==> config.mk <==
export PLATFORM = ihp-sg13g2
export DESIGN_NAME = fetch_stage
export DESIGN_NICKNAME = d
export VERILOG_FILES = /design/src/rtl/fetch_stage.sv
export SDC_FILE = /design/constraint.sdc
export NUM_CORES = 1
export LEC_CHECK = 0
export BUFFER_PORTS_ARGS = -buffer_cell sg13g2_buf_2
export CAP_MARGIN = 20
export CORE_ASPECT_RATIO = 0.8
export CORE_MARGIN = 20
export CORE_UTILIZATION = 40
export DETAILED_ROUTE_END_ITERATION = 7
export PLACE_DENSITY = 0.65
export SLEW_MARGIN = 20
export SYNTH_ARGS = -nofsm -noshare
export SYNTH_HDL_FRONTEND = slang
export SYNTH_SLANG_ARGS = --single-unit
==> constraint.sdc <==
create_clock -name clk -period 1.4 [get_ports clk]
set_input_delay 0.28 -clock clk [delete_from_list [all_inputs] [get_ports clk]]
set_output_delay 0.28 -clock clk [all_outputs]
set_load 0.005 [all_outputs]
==> src/rtl/fetch_stage.sv <==
// Instruction-fetch stage: owns the PC, drives the imem read port and the F/D register.
// Optional FETCH_PERF_CNT_EN adds saturating stall/bubble performance counters.
module fetch_stage #(
    parameter int unsigned     XLEN      = 32,
    parameter int unsigned     ILEN      = 32,
    parameter logic [XLEN-1:0] RESET_PC  = '0,
    parameter logic [ILEN-1:0] NOP_INSTR = 32'h0000_0013
) (
    input  logic            clk,
    input  logic            rst_n,
    input  logic            stall_D,
    input  logic            flush_D,
    input  logic [XLEN-1:0] redirect_pc,
    output logic            imem_req,
    output logic [XLEN-1:0] imem_addr,
    input  logic [ILEN-1:0] imem_rdata,
    input  logic            imem_valid,
    output logic            D_valid,
    output logic [ILEN-1:0] D_instr,
    output logic [XLEN-1:0] D_pc,
    output logic [XLEN-1:0] D_pc4
`ifdef FETCH_PERF_CNT_EN
    ,
    output logic [31:0]     perf_stall_cnt,
    output logic [31:0]     perf_bubble_cnt
`endif
);

    typedef enum logic [0:0] {StBoot, StRun} state_e;

    state_e          state_q;
    logic [XLEN-1:0] pc_q;
    logic            d_valid_q;
    logic [ILEN-1:0] d_instr_q;
    logic [XLEN-1:0] d_pc_q;
    logic [XLEN-1:0] d_pc4_q;

    logic [XLEN-1:0] redirect_aligned;
    logic [XLEN-1:0] pc_plus4;
    logic            unused_redirect_lsbs;

    assign redirect_aligned     = {redirect_pc[XLEN-1:2], 2'b00};
    assign unused_redirect_lsbs = ^redirect_pc[1:0];
    assign pc_plus4             = pc_q + XLEN'(4);

    always_ff @(posedge clk or negedge rst_n) begin
        if (!rst_n) begin
            state_q   <= StBoot;
            pc_q      <= RESET_PC;
            d_valid_q <= 1'b0;
            d_instr_q <= NOP_INSTR;
            d_pc_q    <= '0;
            d_pc4_q   <= '0;
        end else begin
            case (state_q)
                StBoot: begin
                    // F/D is already a bubble here, so only a redirect matters
                    state_q <= StRun;
                    if (flush_D) begin
                        pc_q <= redirect_aligned;
                    end
                end
                StRun: begin
                    if (flush_D) begin
                        pc_q      <= redirect_aligned;
                        d_valid_q <= 1'b0;
                        d_instr_q <= NOP_INSTR;
                    end else if (stall_D) begin
                        // Hold everything; the same address is re-presented next cycle
                        pc_q <= pc_q;
                    end else if (imem_valid) begin
                        d_instr_q <= imem_rdata;
                        d_pc_q    <= pc_q;
                        d_pc4_q   <= pc_plus4;
                        d_valid_q <= 1'b1;
                        pc_q      <= pc_plus4;
                    end else begin
                        d_valid_q <= 1'b0;
                        d_instr_q <= NOP_INSTR;
                    end
                end
            endcase
        end
    end

    assign imem_req  = (state_q == StRun);
    assign imem_addr = pc_q;
    assign D_valid   = d_valid_q;
    assign D_instr   = d_instr_q;
    assign D_pc      = d_pc_q;
    assign D_pc4     = d_pc4_q;

`ifdef FETCH_PERF_CNT_EN
    logic        stall_evt;
    logic        bubble_evt;
    logic [31:0] stall_cnt_q;
    logic [31:0] bubble_cnt_q;

    assign stall_evt  = (state_q == StRun) && stall_D && !flush_D;
    assign bubble_evt = (state_q == StRun) && (flush_D || (!stall_D && !imem_valid));

    always_ff @(posedge clk or negedge rst_n) begin
        if (!rst_n) begin
            stall_cnt_q  <= '0;
            bubble_cnt_q <= '0;
        end else begin
            if (stall_evt && (stall_cnt_q != '1)) begin
                stall_cnt_q <= stall_cnt_q + 32'd1;
            end
            if (bubble_evt && (bubble_cnt_q != '1)) begin
                bubble_cnt_q <= bubble_cnt_q + 32'd1;
            end
        end
    end

    assign perf_stall_cnt  = stall_cnt_q;
    assign perf_bubble_cnt = bubble_cnt_q;
`endif

endmodule

==> ihp-sg13g2_excerpts/config.mk <==
# Excerpt of ihp-sg13g2/config.mk
# The design's config.mk overrides what is set with ?=.
export DONT_USE_CELLS += \
sg13g2_lgcp_1 \
sg13g2_sighold \
sg13g2_slgcp_1 \
sg13g2_dfrbp_2
export IO_PLACER_V ?= Metal2
export IO_PLACER_H ?= Metal3
export MIN_ROUTING_LAYER    ?= Metal2
export MAX_ROUTING_LAYER    ?= Metal5
==> ihp-sg13g2_excerpts/tech.lef <==
# Excerpt of ihp-sg13g2/lef/sg13g2_tech.lef
LAYER Metal2
  TYPE ROUTING ;
  DIRECTION VERTICAL ;
  PITCH 0.48 ;
  WIDTH 0.20 ;
END Metal2
LAYER Metal3
  TYPE ROUTING ;
  DIRECTION HORIZONTAL ;
  PITCH 0.42 ;
  WIDTH 0.20 ;
END Metal3
LAYER Metal4
  TYPE ROUTING ;
  DIRECTION VERTICAL ;
  PITCH 0.48 ;
  WIDTH 0.20 ;
END Metal4
LAYER Metal5
  TYPE ROUTING ;
  DIRECTION HORIZONTAL ;
  PITCH 0.42 ;
  WIDTH 0.20 ;
END Metal5
# Excerpt of ihp-sg13g2/lef/sg13g2_stdcell.lef
SITE CoreSite
  CLASS CORE ;
  SIZE 0.48 BY 3.78 ;
END CoreSite
==> ihp-sg13g2_excerpts/setRC.tcl <==
# Excerpt of ihp-sg13g2/setRC.tcl
# kohm/um and pF/um, for estimates until the routed wires are extracted.
set_layer_rc -layer Metal2 -resistance 2.53519E-03 -capacitance 1.69121E-04
set_layer_rc -layer Metal3 -resistance 1.54329E-03 -capacitance 1.82832E-04
set_layer_rc -layer Metal4 -resistance 6.31424E-04 -capacitance 1.66454E-04
set_layer_rc -layer Metal5 -resistance 6.84051E-04 -capacitance 8.57431E-05
set_wire_rc -signal -resistance 2.07259E-03 -capacitance 1.73072E-04
set_wire_rc -clock -resistance 2.48603E-03 -capacitance 1.44812E-04
==> ihp-sg13g2_excerpts/cells.lib <==
/* An excerpt, not the whole library; the values are those that the flow read. Cells: for some kinds
   of gate, the type with the most instances after synthesis of run 1. It also covers part of the
   worst setup path after synthesis of run 1. Delay tables are given for some arcs of that path, cut
   to the rows and columns near its slews and loads. Where several tables fit an arc's edges, the
   slowest sets its delay; tables that set no delay on this path are left out. Everything else is
   left out. */
/* ihp-sg13g2/lib/sg13g2_stdcell_typ_1p20V_25C.lib */
library (sg13g2_stdcell_typ_1p20V_25C) {
  delay_model : table_lookup;
  capacitive_load_unit (1,pf);
  leakage_power_unit : "1pW";
  time_unit : "1ns";
  voltage_unit : "1V";
  nom_temperature : 25;
  nom_voltage : 1.2;
  operating_conditions (sg13g2_stdcell_typ_1p20V_25C) {
    process : 1;
    temperature : 25;
    voltage : 1.2;
  }
  lu_table_template (TIMING_DELAY_7x7ds1) {
    variable_1 : input_net_transition;
    variable_2 : total_output_net_capacitance;
  }
  cell (sg13g2_dfrbpq_1) {
    area : 48.9888;
    cell_leakage_power : 510.516;
    pin (Q) {
      direction : "output";
      function : "IQ";
      max_capacitance : 0.3;
      timing () {
        related_pin : "CLK";
        timing_sense : non_unate;
        timing_type : rising_edge;
        cell_rise (TIMING_DELAY_7x7ds1) {
          index_1 ("0.0186, 0.0966");
          index_2 ("0.001, 0.0234, 0.039");
          values ( \
            "0.156312, 0.221556, 0.264872", \
            "0.193883, 0.259702, 0.303134" \
          );
        }
      }
    }
    pin (CLK) {
      direction : "input";
      capacitance : 0.00276968;
    }
    pin (D) {
      direction : "input";
      capacitance : 0.00141962;
    }
    pin (RESET_B) {
      direction : "input";
      capacitance : 0.00508666;
    }
    ff (IQ,IQN) {
      clear : "RESET_B'";
      clocked_on : "CLK";
      next_state : "D";
    }
  }
  cell (sg13g2_nand2_1) {
    area : 7.2576;
    cell_leakage_power : 81.2456;
    pin (Y) {
      direction : "output";
      function : "!(A*B)";
      max_capacitance : 0.3;
    }
    pin (A) {
      direction : "input";
      capacitance : 0.00288593;
    }
    pin (B) {
      direction : "input";
      capacitance : 0.00297812;
    }
  }
  cell (sg13g2_nand4_1) {
    area : 10.8864;
    pin (Y) {
      direction : "output";
      function : "!(A*B*C*D)";
      max_capacitance : 0.3;
      timing () {
        related_pin : "C";
        timing_sense : negative_unate;
        timing_type : combinational;
        cell_fall (TIMING_DELAY_7x7ds1) {
          index_1 ("0.0186, 0.0966");
          index_2 ("0.001, 0.0234, 0.039");
          values ( \
            "0.0791897, 0.257114, 0.379621", \
            "0.10484, 0.287102, 0.410026" \
          );
        }
      }
    }
    pin (A) {
      direction : "input";
      capacitance : 0.00287103;
    }
    pin (B) {
      direction : "input";
      capacitance : 0.00301034;
    }
    pin (C) {
      direction : "input";
      capacitance : 0.00302907;
    }
    pin (D) {
      direction : "input";
      capacitance : 0.00299934;
    }
  }
  cell (sg13g2_o21ai_1) {
    area : 9.072;
    cell_leakage_power : 126.64;
    pin (Y) {
      direction : "output";
      function : "!((A1+A2)*B1)";
      max_capacitance : 0.3;
    }
    pin (A1) {
      direction : "input";
      capacitance : 0.00337155;
    }
    pin (A2) {
      direction : "input";
      capacitance : 0.0033406;
    }
    pin (B1) {
      direction : "input";
      capacitance : 0.00320963;
    }
  }
  cell (sg13g2_or4_1) {
    area : 14.5152;
    pin (X) {
      direction : "output";
      function : "(A+B+C+D)";
      max_capacitance : 0.3;
      timing () {
        related_pin : "A";
        timing_sense : positive_unate;
        timing_type : combinational;
        cell_fall (TIMING_DELAY_7x7ds1) {
          index_1 ("0.0186, 0.0966, 0.174");
          index_2 ("0.001, 0.0234");
          values ( \
            "0.186325, 0.273292", \
            "0.21251, 0.299456", \
            "0.231399, 0.318971" \
          );
        }
      }
    }
    pin (A) {
      direction : "input";
      capacitance : 0.00258785;
    }
    pin (B) {
      direction : "input";
      capacitance : 0.00249715;
    }
    pin (C) {
      direction : "input";
      capacitance : 0.00246439;
    }
    pin (D) {
      direction : "input";
      capacitance : 0.00238229;
    }
  }
  cell (sg13g2_xnor2_1) {
    area : 14.5152;
    pin (Y) {
      direction : "output";
      function : "!(A^B)";
      max_capacitance : 0.3;
      timing () {
        related_pin : "B";
        timing_sense : positive_unate;
        timing_type : combinational;
        when : "A";
        cell_fall (TIMING_DELAY_7x7ds1) {
          index_1 ("0.0186, 0.0966, 0.174");
          index_2 ("0.001, 0.0234, 0.039");
          values ( \
            "0.0719399, 0.16319, 0.226812", \
            "0.103958, 0.197621, 0.261463", \
            "0.124748, 0.219568, 0.283388" \
          );
        }
      }
    }
    pin (A) {
      direction : "input";
      capacitance : 0.00562179;
    }
    pin (B) {
      direction : "input";
      capacitance : 0.00508831;
    }
  }
}
# After elaboration in Yosys (flattened, before gate mapping)
# Index checks and enable logic that the tools add are counted.
# word_totals
mem_count	0
rom_bits	0
inputBits	69
latchBits	0
ram_bits	0
ff_bits	130
wordCells	28
# op_classes
n_reduce_logical	3
magnitude_cmp	0
n_mul	0
eq_ne	4
n_shift	0
div	0
n_addsub	1
n_mux	11
bitwise_logic	3
# ops
operator	count
$mux W32	7
$pmux W32 S2	1
$add A32 B3 Y32 const B	1
$ne A3 B3 Y1 const B	2
$reduce_and A4 Y1	1
$mux W1	3
$not A1 Y1	3
$reduce_and A3 Y1	1
$ne A2 B1 Y1 const B	1
$ne A2 B2 Y1 const B	1
$reduce_and A2 Y1	1

# Logic depth before layout (Yosys ltp)
# Gate-level depths: netlist of run 1.
# logic_depth
ltp_word	5
ltp_mapped	8

# Worst setup path before layout of run 1
# Ideal clock, no wire load.
# synth_path
kind	register to register
from	register pc_q[10], in the netlist imem_addr[10]
to	register d_pc4_q[29], in the netlist D_pc4[29]
path_slack_ns	0.103
path_buffers	2
setup_ns	0.128
stages_incl_launch_ff	8
synth_period_minus_slack_ns	1.297
arrival_ns	1.169
required_time_ns	1.272
path_cell_list	dfrbpq_1 > buf_8 > nand4_1 > or3_2 > buf_2 > or4_1 > xnor2_1 > o21ai_1
# synth_between
elab_chain_len	1
# synth_rtl
element	line	rtl
start, declared	32	logic [XLEN-1:0] pc_q;
start signal, assigned	60	pc_q <= redirect_aligned;
start signal, assigned	65	pc_q <= redirect_aligned;
start signal, assigned	70	pc_q <= pc_q;
$add A32 B3 Y32	44	assign pc_plus4 = pc_q + XLEN'(4);
end signal, assigned	74	d_pc4_q <= pc_plus4;
end, declared	36	logic [XLEN-1:0] d_pc4_q;
# No other way between the ends.
# A chain may end at the register's enable or synchronous reset.

# Worst setup path in the final report of run 1
# layout_path
from	register pc_q[8], in the netlist imem_addr[8]
to	register pc_q[16], in the netlist imem_addr[16]
# layout_between
elab_chain_len	5
# layout_rtl
element	line	rtl
$add A32 B3 Y32	44	
$mux W32	71	end else if (imem_valid) begin
$mux W32	68	end else if (stall_D) begin
$mux W32	64	if (flush_D) begin
$pmux W32 S2	55	case (state_q)
# No other way between the ends. The select of a mux whose other input is x is not followed.

# The excerpt's cells in the synthesized netlist of run 1
# synth_cells_by_type
lib_cell	count	area_um2
dfrbpq_1	124	6074.6
nand2_1	78	566.1
o21ai_1	63	571.5
xnor2_1	27	391.9
nand4_1	13	141.5
or4_1	2	29.0
other types (31)	256	2784.0
all cells	563	10558.7

# Worst setup path after synthesis of run 1, arc by arc
# Ideal clock, no wire load.
# synth_path_start
kind	register to register
launch_clock_arrival_ns	0.0000
# synth_path_arcs
lib_cell	arc	edges	input_transition_ns	output_load_pF	arc_delay_ns	t_out_ns
dfrbpq_1	CLK->Q	rise->rise	0.0000	0.0137	0.1843	0.1843
buf_8	A->X	rise->rise	0.0659	0.0231	0.0876	0.2718
nand4_1	C->Y	rise->fall	0.0272	0.0133	0.1801	0.4520
or3_2	C->X	fall->fall	0.1843	0.0026	0.2102	0.6622
buf_2	A->X	fall->fall	0.0432	0.0300	0.1116	0.7738
or4_1	A->X	fall->fall	0.0581	0.0079	0.2264	1.0002
xnor2_1	B->Y	fall->fall	0.0578	0.0032	0.0969	1.0971
o21ai_1	A2->Y	fall->rise	0.0454	0.0014	0.0715	1.1686
# synth_capture
arrival_ns	1.1686
required_time_ns	1.2717
path_slack_ns	0.1031

==> flow_summary_export.csv, run 1 <==
group,metric,value,unit
run_status,run_status,"finished with violations",
run_status,failed_checks,"fanout limit",
layout,final_cell_mix,"buf_2, dfrbpq_1, buf_1",
global_route,antenna_found_initial,0,
cts,ctsHoldBuffers,0,
layout,drive_gt1_share,31.05,%
synthesis,syn_inst,563,
setup_path,cp_num_buf_inv,3,
pwr,seq_power_share,49.0,%
drt,totalWireLength,25800,um
drt,dr_wl_metal3,10850,um
layout,diodes,0,
setup_path,cp-end-kind,"flop",
synthesis,syn_area_per_cell,18.76,sq um
setup_path,cp_top_family,"simple AND/OR/NAND/NOR gates",
pwr,pwr-share-comb,9.7,%
setup_path,reg2reg_depth,8,
drt,vias,4982,
worst_hold_path,holdPathEnd,"D_instr[4]",
synthesis,syn_area,10560,sq um
pwr,leakage,803.0,nW
sta,min_period,1.303,ns
setup_path,cp_max_fo,7,
cts,clkSinkCount,124,
die,dieArea,41080,sq um
sta,hold_violations,0,
pwr,p_int,9.370,mW
setup_path,worstPathRequired,1.62,ns
synthesis,ys.flop_type,"dfrbpq_1",
cts,clkTransAtPathRegs,0.02,ns
layout,multi_input_area,3694,sq um
layout,fin_nets,930,
sta,rsz0062_at_grt,"yes",
die,tapCellCount,0,
cts,cts_buffers,49,
setup_path,r2r_start,"imem_addr[8]",
die,start_util,41.61,%
drt,drtIter0Drc,249,
global_route,grt_pass1_vias,5072,
pwr,p_sw,2.041,mW
drt,routedWlPerCell,29.90,um
pwr,power_frac_clock,41.3,%
pwr,total_power,11.41,mW
global_route,overflow,0,
cts,htreeDepth,5,
die,rows,37,
cts,cts_max_path_buffers,3,
placed_design,pre_cts_ws,0.003400,ns
drt,drt_pass1_iterations,4,
setup_path,cp_cell_sequence,"nand4_1 -> buf_2 -> nor4_2 -> buf_8 -> buf_8 -> nand3_1 -> xor2_1 -> o21ai_1",
pwr,p_sw_share,17.89,%
worst_hold_path,hold_path_depth,2,
global_route,grt_pass1_wl,37620,um
drt,vias_per_cell,5.773,
drt,final_antenna_net_count,0,
layout,fillCellCount,1399,
setup_path,crit_slowest_cell,"dfrbpq_1",
placed_design,buffer_ports.inserted,190,
cts,root_buffer,"buf_8",
sta,hold_slack,0.05505,ns
die,core,25380,sq um
sta,layout_worst_path_cycle_share,93.08,%
cts,cts_tree,"built",
setup_path,ff2ff_setup_slack,0.1,ns
placed_design,placed_area,12540,sq um
synthesis,synth-seq-area-share,57.53,%
layout,final_area,14160,sq um
sta,drv_fanout,1,
die,die_width,221.7,um
setup_path,crit_path_frequent_cell,"buf_8",
sta,fmax,0.7674,GHz
layout,area_delta_synth_final,34.11,%
drt,drc,0,
sta,worst_pin_slew,0.2657,ns
global_route,grt_start_max_net_pins,17,
die,die_height,185.3,um
job,drv_cap,0,
sta,drv_slew,0,
synthesis,synth.distinct_cells,37,
pwr,p_per_area,805.8,nW/um^2
sta,relSlewSlack,89.40,%
sta,setup_ws,0.09683,ns
drt,wl_metal2,14340,um
setup_path,path_class,"reg2reg",
die,num_io_pins,199,
worst_hold_path,min_from,"imem_rdata[4]",
setup_path,critPathMaxStageDelay,0.18,ns
layout,seqCellArea,6075,sq um
synthesis,yosys_warnings,1,
cts,clk_latency,0.37,ns
layout,layout_commonest_cell,"buf_2",
setup_path,reg2reg_to,"imem_addr[16]",
placed_design,dp.final_hpwl,20530,um
synthesis,ys_seq_elements,124,
global_route,track_usage,8.185,%
sta,finalSetupViolCount,0,
worst_hold_path,hold_path.class,"in2reg",
placed_design,gp_congestion,0.5267,
pwr,peakVddDrop,20.18,mV
drt,metal4_wirelength,612,um
setup_path,arrival,1.52,ns
sta,skew,0.008429,ns
sta,finalSetupTns,0,ns
setup_path,cp-start-kind,"flop",
metal layers:
metal,vias up,share of wire (%),global-route usage [%]
Metal5,-,0,0
Metal1,2571,-,-
Metal2,2318,56,20.87
Metal3,93,42,12.65
Metal4,0,2.4,0.1627
sequential cells by signal, summed over array words and instances (netlist names):
name       flops
imem_addr     30
D_valid        1
D_pc          30
D_pc4         30
imem_req       1
D_instr       32
area by class of cell:
class	count	area share, %
sequential	124	42.90
multi-input combinational	346	26.09
timing repair buffer	298	18.54
clock buffer	49	10.62
inverter	35	1.345
tie	7	0.3587
clock inverter	4	0.1537
how the worst max path moves through the flow:
stage                         end          start  depth (start not counted)  slack [ns]
floorplan               D_pc4[29]  imem_addr[10]                          7        0.10
global placement    imem_addr[27]   imem_addr[5]                          6        0.04
detailed placement  imem_addr[16]   imem_addr[5]                          7       0.003
CTS                 imem_addr[16]  imem_addr[11]                          8       0.003
global route        imem_addr[16]   imem_addr[8]                          8       -0.02
finish              imem_addr[16]   imem_addr[8]                          8         0.1
power groups by stage:
stage / Combinational (mW) / Clock, mW / Sequential (mW)
after floorplan: 0.448 / 0 / 5.62
after global placement: 1.10 / 0 / 5.61
after detailed placement: 1.12 / 0 / 5.63
after CTS: 1.13 / 4.75 / 5.60
after global routing: 1.22 / 4.94 / 5.64
final: 1.10 / 4.71 / 5.60
synth_stat cells, types with 13 or more instances:
library cell / number / area (sq um)
nand2_1: 78 / 566.1
nand3_1: 14 / 127.0
nor2_1: 15 / 108.9
inv_1: 35 / 190.5
mux2_1: 26 / 471.7
a22oi_1: 28 / 303.8
nand4_1: 13 / 141.5
xor2_1: 29 / 420.9
xnor2_1: 27 / 391.9
o21ai_1: 63 / 571.5
buf_1: 35 / 254.0
dfrbpq_1: 124 / 6075
metrics by stage:
stage               instances  utilization [%]
floorplan                 568                -
global placement          804            49.40
detailed placement        804            49.40
CTS                       858            55.48
global route              863            55.81
finish                    863            55.81
timing repair:
action | in CTS | in global routing
endpoints found under the setup margin | 2 | 6
pin swaps | 1 | 7
setup buffers | 1 | 5
resized for setup | 1 | 7
cells by family (layout without fill, tap and decap cells):
| kind of cell | after synthesis | after routing | share of synthesized area (%) |
|---|---|---|---|
| DFF | 124 | 124 | 57.53 |
| muxes | 27 | 27 | 4.657 |
| other | 2 | 7 | 0.1375 |
| xor gates and xnor gates | 56 | 56 | 7.698 |
| and+or+nand+nor | 165 | 165 | 13.51 |
| buffers and inverters | 91 | 386 | 7.389 |
| AOI/OAI and AO/OA | 98 | 98 | 9.080 |
No activity file was read; power rests on OpenSTA's default activity.
==> run 2: changes to the inputs <==
--- a/config.mk
+++ b/config.mk
@@ -11,7 +11,8 @@
 export CORE_MARGIN = 20
 export CORE_UTILIZATION = 40
 export DETAILED_ROUTE_END_ITERATION = 7
-export PLACE_DENSITY = 0.65
+export PLACE_DENSITY_LB_ADDON = 0.2
+export REMOVE_ABC_BUFFERS = 1
 export SLEW_MARGIN = 20
 export SYNTH_ARGS = -nofsm -noshare
 export SYNTH_HDL_FRONTEND = slang
==> flow_summary_export.csv, run 2 (synthesis gave the netlist of run 1 again) <==
group,metric,value,unit
run_status,run_status,"finished with violations",
run_status,failed_checks,"fanout limit",
die,dieArea,41080,sq um
layout,final_area,14350,sq um
sta,drv_slew,0,
placed_design,dp.final_hpwl,20180,um
die,tapCellCount,0,
die,die_height,185.3,um
setup_path,crit_slowest_cell,"dfrbpq_1",
drt,vias_per_cell,5.695,
layout,fillCellCount,1386,
drt,totalWireLength,25880,um
layout,drive_gt1_share,33.83,%
cts,clkTransAtPathRegs,0.02,ns
drt,final_antenna_net_count,0,
global_route,grt_util_metal2,19.78,%
cts,clkSinkCount,124,
global_route,grt_pass1_wl,37690,um
setup_path,reg2reg_to,"imem_addr[19]",
setup_path,cp-start-kind,"flop",
sta,min_period,1.323,ns
global_route,overflow,0,
setup_path,cp_num_buf_inv,3,
layout,layout_commonest_cell,"buf_2",
global_route,grt_start_max_net_pins,17,
setup_path,ff2ff_setup_slack,0.08,ns
worst_hold_path,holdPathEnd,"imem_addr[5]",
global_route,gr-usage-metal4,0,%
setup_path,cp_max_fo,6,
sta,skew,0.01833,ns
layout,largest_reg_flops,32,
sta,hold_slack,0.06968,ns
die,num_io_pins,199,
placed_design,buffer_ports.inserted,190,
sta,finalSetupTns,0,ns
sta,drv_fanout,1,
sta,layout_worst_path_cycle_share,94.51,%
setup_path,critPathMaxStageDelay,0.19,ns
layout,final_cell_mix,"buf_2, dfrbpq_1, nand2_1",
setup_path,r2r_start,"imem_addr[11]",
drt,drtIter0Drc,251,
die,rows,37,
cts,cts_max_path_buffers,3,
job,drv_cap,0,
cts,cts_buffers,49,
sta,worst_pin_slew,0.2687,ns
global_route,top_usage_layer,"Metal2",
pwr,leakage,795.2,nW
cts,cts_tree,"built",
setup_path,reg2reg_depth,8,
placed_design,gp_congestion,0.5410,
worst_hold_path,hold_path_depth,3,
cts,htreeDepth,5,
setup_path,cp-end-kind,"flop",
drt,vias,4949,
die,die_width,221.7,um
sta,relSlewSlack,89.28,%
cts,clk_latency,0.38,ns
placed_design,placed_area,12620,sq um
global_route,track_usage,8.221,%
sta,rsz0062_at_grt,"yes",
global_route,grtUsagemetal3,13.75,%
worst_hold_path,min_from,"redirect_pc[5]",
layout,diodes,0,
drt,routedWlPerCell,29.78,um
pwr,peakVddDrop,15.24,mV
sta,hold_violations,0,
sta,fmax,0.7558,GHz
pwr,total_power,11.44,mW
die,core,25380,sq um
drt,drc,0,
cts,root_buffer,"buf_8",
drt,drt_pass1_iterations,4,
setup_path,cp_cell_sequence,"nand4_1 -> buf_2 -> nor4_2 -> buf_8 -> buf_1 -> nand4_1 -> xnor2_1 -> mux2_1",
global_route,antenna_found_initial,0,
setup_path,arrival,1.57,ns
sta,finalSetupViolCount,0,
setup_path,worstPathRequired,1.65,ns
pwr,p_per_area,797.7,nW/um^2
setup_path,cp_top_family,"simple AND/OR/NAND/NOR gates",
layout,fin_nets,936,
worst_hold_path,hold_path.class,"in2reg",
layout,area_delta_synth_final,35.86,%
setup_path,crit_path_frequent_cell,"nand4_1",
global_route,grt_pass1_vias,5255,
die,start_util,41.61,%
setup_path,path_class,"reg2reg",
## run 2: where the power goes
group / switching [mW] / internal (mW)
clock: 1.37 / 3.39
combinational: 0.520 / 0.568
sequential: 0.178 / 5.42
## run 2: layout make-up
| type | instances | area, sq um | share of cell area [%] |
|---|---|---|---|
| multi-input cells | 346 | 3758 | 26.19 |
| inverters | 35 | 190.5 | 1.328 |
| clock inverters | 4 | 21.77 | 0.1518 |
| flip-flops and latches | 124 | 6075 | 42.34 |
| repair buffers | 304 | 2747 | 19.15 |
| tie cells | 7 | 50.80 | 0.3541 |
| clock buffers | 49 | 1504 | 10.48 |
## run 2: per-layer routing
layer   wire, um  vias to the layer above  share of wire, %
Metal1         -                     2577                 -
Metal2     14020                     2314                54
Metal3     11630                       58                45
Metal4       221                        0              0.85
Metal5         0                        -                 0
## run 2: through the flow
step,setup WS (ns),cells,util (%)
global route,-0.06097,869,56.54
CTS,0.001161,858,55.76
floorplan,-0.9387,512,-
detailed placement,0.04166,805,49.74
global placement,0.04858,804,49.71
finish,0.07682,869,56.54
## run 2: worst min-delay path: stages
cell and delay [ns]:
buf_2 0.06, nand2_1 0.04, o21ai_1 0.04
## run 2: what timing repair did
item / in CTS / in global routing
gates resized for setup: 0 / 19
setup endpoints to repair: 0 / 27
setup buffers: 0 / 10
endpoints found under the hold margin: 0 / 1
hold buffers: 0 / 1
## run 2: how the worst max path moves through the flow
stage                        from            end  slack, ns  cells after the start
floorplan              imem_valid       D_pc[10]      -0.94                      3
CTS                 imem_addr[11]  imem_addr[15]      0.001                      8
global placement     imem_addr[5]  imem_addr[27]       0.05                      7
finish              imem_addr[11]  imem_addr[19]       0.08                      8
detailed placement   imem_addr[6]      D_pc4[25]       0.04                      7
global route         imem_addr[8]  imem_addr[20]      -0.06                      8
==> run 3: changes to the inputs <==
--- a/config.mk
+++ b/config.mk
@@ -10,6 +10,7 @@
 export CORE_ASPECT_RATIO = 0.8
 export CORE_MARGIN = 20
 export CORE_UTILIZATION = 40
+export CTS_CLUSTER_SIZE = 8
 export DETAILED_ROUTE_END_ITERATION = 7
 export PLACE_DENSITY_LB_ADDON = 0.2
 export REMOVE_ABC_BUFFERS = 1
==> constraint.sdc (replaced) <==
create_clock -name clk -period 1.4 [get_ports clk]
set_input_delay 0.14 -clock clk [delete_from_list [all_inputs] [get_ports clk]]
set_output_delay 0.14 -clock clk [all_outputs]
set_load 0.005 [all_outputs]
==> flow_summary_export.csv, run 3 (synthesis gave the netlist of run 1 again) <==
group,metric,value,unit
run_status,run_status,"finished with violations",
run_status,failed_checks,"fanout limit",
global_route,grt_pass1_vias,5572,
sta,fmax,0.7584,GHz
layout,finalCoreUtilization,59.92,%
layout,diodes,0,
sta,worst_pin_slew,0.2784,ns
placed_design,place_inst,809,
cts,cts_tree,"built",
cts,htreeDepth,5,
die,num_io_pins,199,
die,dieArea,41080,sq um
layout,layout_commonest_cell,"buf_2",
global_route,overflow,0,
die,rows,37,
cts,clkSinkCount,124,
pwr,p_per_area,759.6,nW/um^2
sta,drv_slew,0,
die,tapCellCount,0,
pwr,p_int,9.465,mW
pwr,pwr-share-comb,10.4,%
sta,hold_violations,0,
layout,final_cells,927,
pwr,peakVddDrop,29.66,mV
global_route,grt_start_max_net_pins,17,
drt,final_antenna_net_count,0,
global_route,track_usage,8.539,%
sta,relSlewSlack,88.90,%
setup_path,crit_slowest_cell,"and2_1",
setup_path,worstPathRequired,1.64,ns
setup_path,cp-end-kind,"flop",
global_route,grt_pass1_wl,39770,um
setup_path,critPathMaxStageDelay,0.28,ns
die,start_util,41.61,%
cts,cts_max_path_buffers,3,
setup_path,cp_cell_sequence,"nor2b_1 -> and2_1 -> buf_1 -> nand3_1 -> xor2_1 -> o21ai_1",
layout,largest_reg_flops,32,
drt,drtIter0Drc,300,
placed_design,buffer_ports.inserted,190,
setup_path,path_class,"reg2reg",
setup_path,arrival,1.55,ns
layout,final_area,15210,sq um
die,die_height,185.3,um
sta,finalSetupViolCount,0,
pwr,leakage,771.9,nW
sta,layout_worst_path_cycle_share,94.18,%
pwr,seq_power_share,48.5,%
drt,drt_pass1_iterations,4,
layout,final_cell_mix,"buf_2, dfrbpq_1, buf_1",
pwr,power_frac_clock,41.1,%
placed_design,gp_congestion,0.5420,
cts,clkTransAtPathRegs,0.02,ns
sta,min_period,1.319,ns
placed_design,placed_area,12620,sq um
sta,drv_fanout,1,
layout,drive_gt1_share,28.69,%
drt,vias_per_cell,5.624,
setup_path,cp-start-kind,"flop",
die,core,25380,sq um
pwr,p_sw,2.085,mW
placed_design,dp.final_hpwl,20120,um
cts,cts_buffers,49,
drt,vias,5213,
cts,clk_latency,0.37,ns
setup_path,cp_max_fo,8,
sta,hold_slack,0.03350,ns
worst_hold_path,hold_path.class,"in2reg",
drt,drc,0,
layout,fillCellCount,1277,
drt,totalWireLength,26510,um
pwr,p_sw_share,18.05,%
sta,rsz0062_at_grt,"no",
sta,skew,0.01556,ns
drt,routedWlPerCell,28.60,um
layout,area_delta_synth_final,44.00,%
job,drv_cap,0,
cts,root_buffer,"buf_8",
global_route,antenna_found_initial,0,
layout,fin_nets,994,
die,die_width,221.7,um
==> run 3: layout make-up <==
| cell class | instances | area, sq um | share of cell area (%) |
|---|---|---|---|
| clock inverter | 4 | 21.77 | 0.1432 |
| sequential | 124 | 6075 | 39.95 |
| inverter | 35 | 190.5 | 1.253 |
| clock buffer | 49 | 1504 | 9.891 |
| multi-input combinational | 346 | 3701 | 24.34 |
| timing repair buffer | 362 | 3663 | 24.09 |
| tie | 7 | 50.80 | 0.3341 |
==> run 3: final timing paths <==
path	startpoint	end	slack, ns	cells after the start
min in group asynchronous	rst_n	D_pc[15]	0.05	1
max in group asynchronous	rst_n	imem_addr[23]	0.80	3
max	imem_req	imem_addr[16]	0.08	6
min	redirect_pc[27]	imem_addr[27]	0.03	4
max reg2reg	imem_req	imem_addr[16]	0.08	6
min reg2reg	D_pc4[29]	D_pc4[29]	0.28	2
==> run 3: metal layers <==
metal / track usage (%) / routed length [um] / vias to the layer above
Metal1: - / - / 2703
Metal2: 21.28 / 14540 / 2430
Metal3: 13.66 / 11510 / 80
Metal4: 0.07595 / 465 / 0
Metal5: 0 / 0 / -
==> run 3: repair_timing <==
action,4_1_cts,5_1_grt
hold buffers,61,0
hold endpoints to repair,61,0
setup endpoints to repair,0,20
setup buffers,0,4
gates resized for setup,0,4
==> run 3: worst max-delay path, delay by kind of cell (launching register included) <==
family / cells / cell delay, ns
compound gates: 1 / 0.10
xor+xnor: 1 / 0.12
buf+inv: 1 / 0.20
flops: 1 / 0.21
simple gates: 3 / 0.56
==> run 3: stage by stage <==
| step | TNS (ns) | setup WS [ns] | total power [mW] |
|---|---|---|---|
| floorplan | -47.63 | -0.8687 | 6.003 |
| global placement | 0 | 0.02187 | 6.706 |
| detailed placement | 0 | 0.02473 | 6.735 |
| CTS | 0 | 0.006403 | 11.61 |
| global route | 0 | 0.004488 | 11.95 |
| finish | 0 | 0.08141 | 11.55 |
==> run 3: power groups by stage <==
stage                     sequential, mW  clock [mW]  combinational [mW]
after CTS                           5.60        4.79                1.22
after detailed placement            5.63           0                1.11
after floorplan                     5.65           0               0.353
after global routing                5.64        4.98                1.33
final                               5.60        4.75                1.20
after global placement              5.61           0                1.09
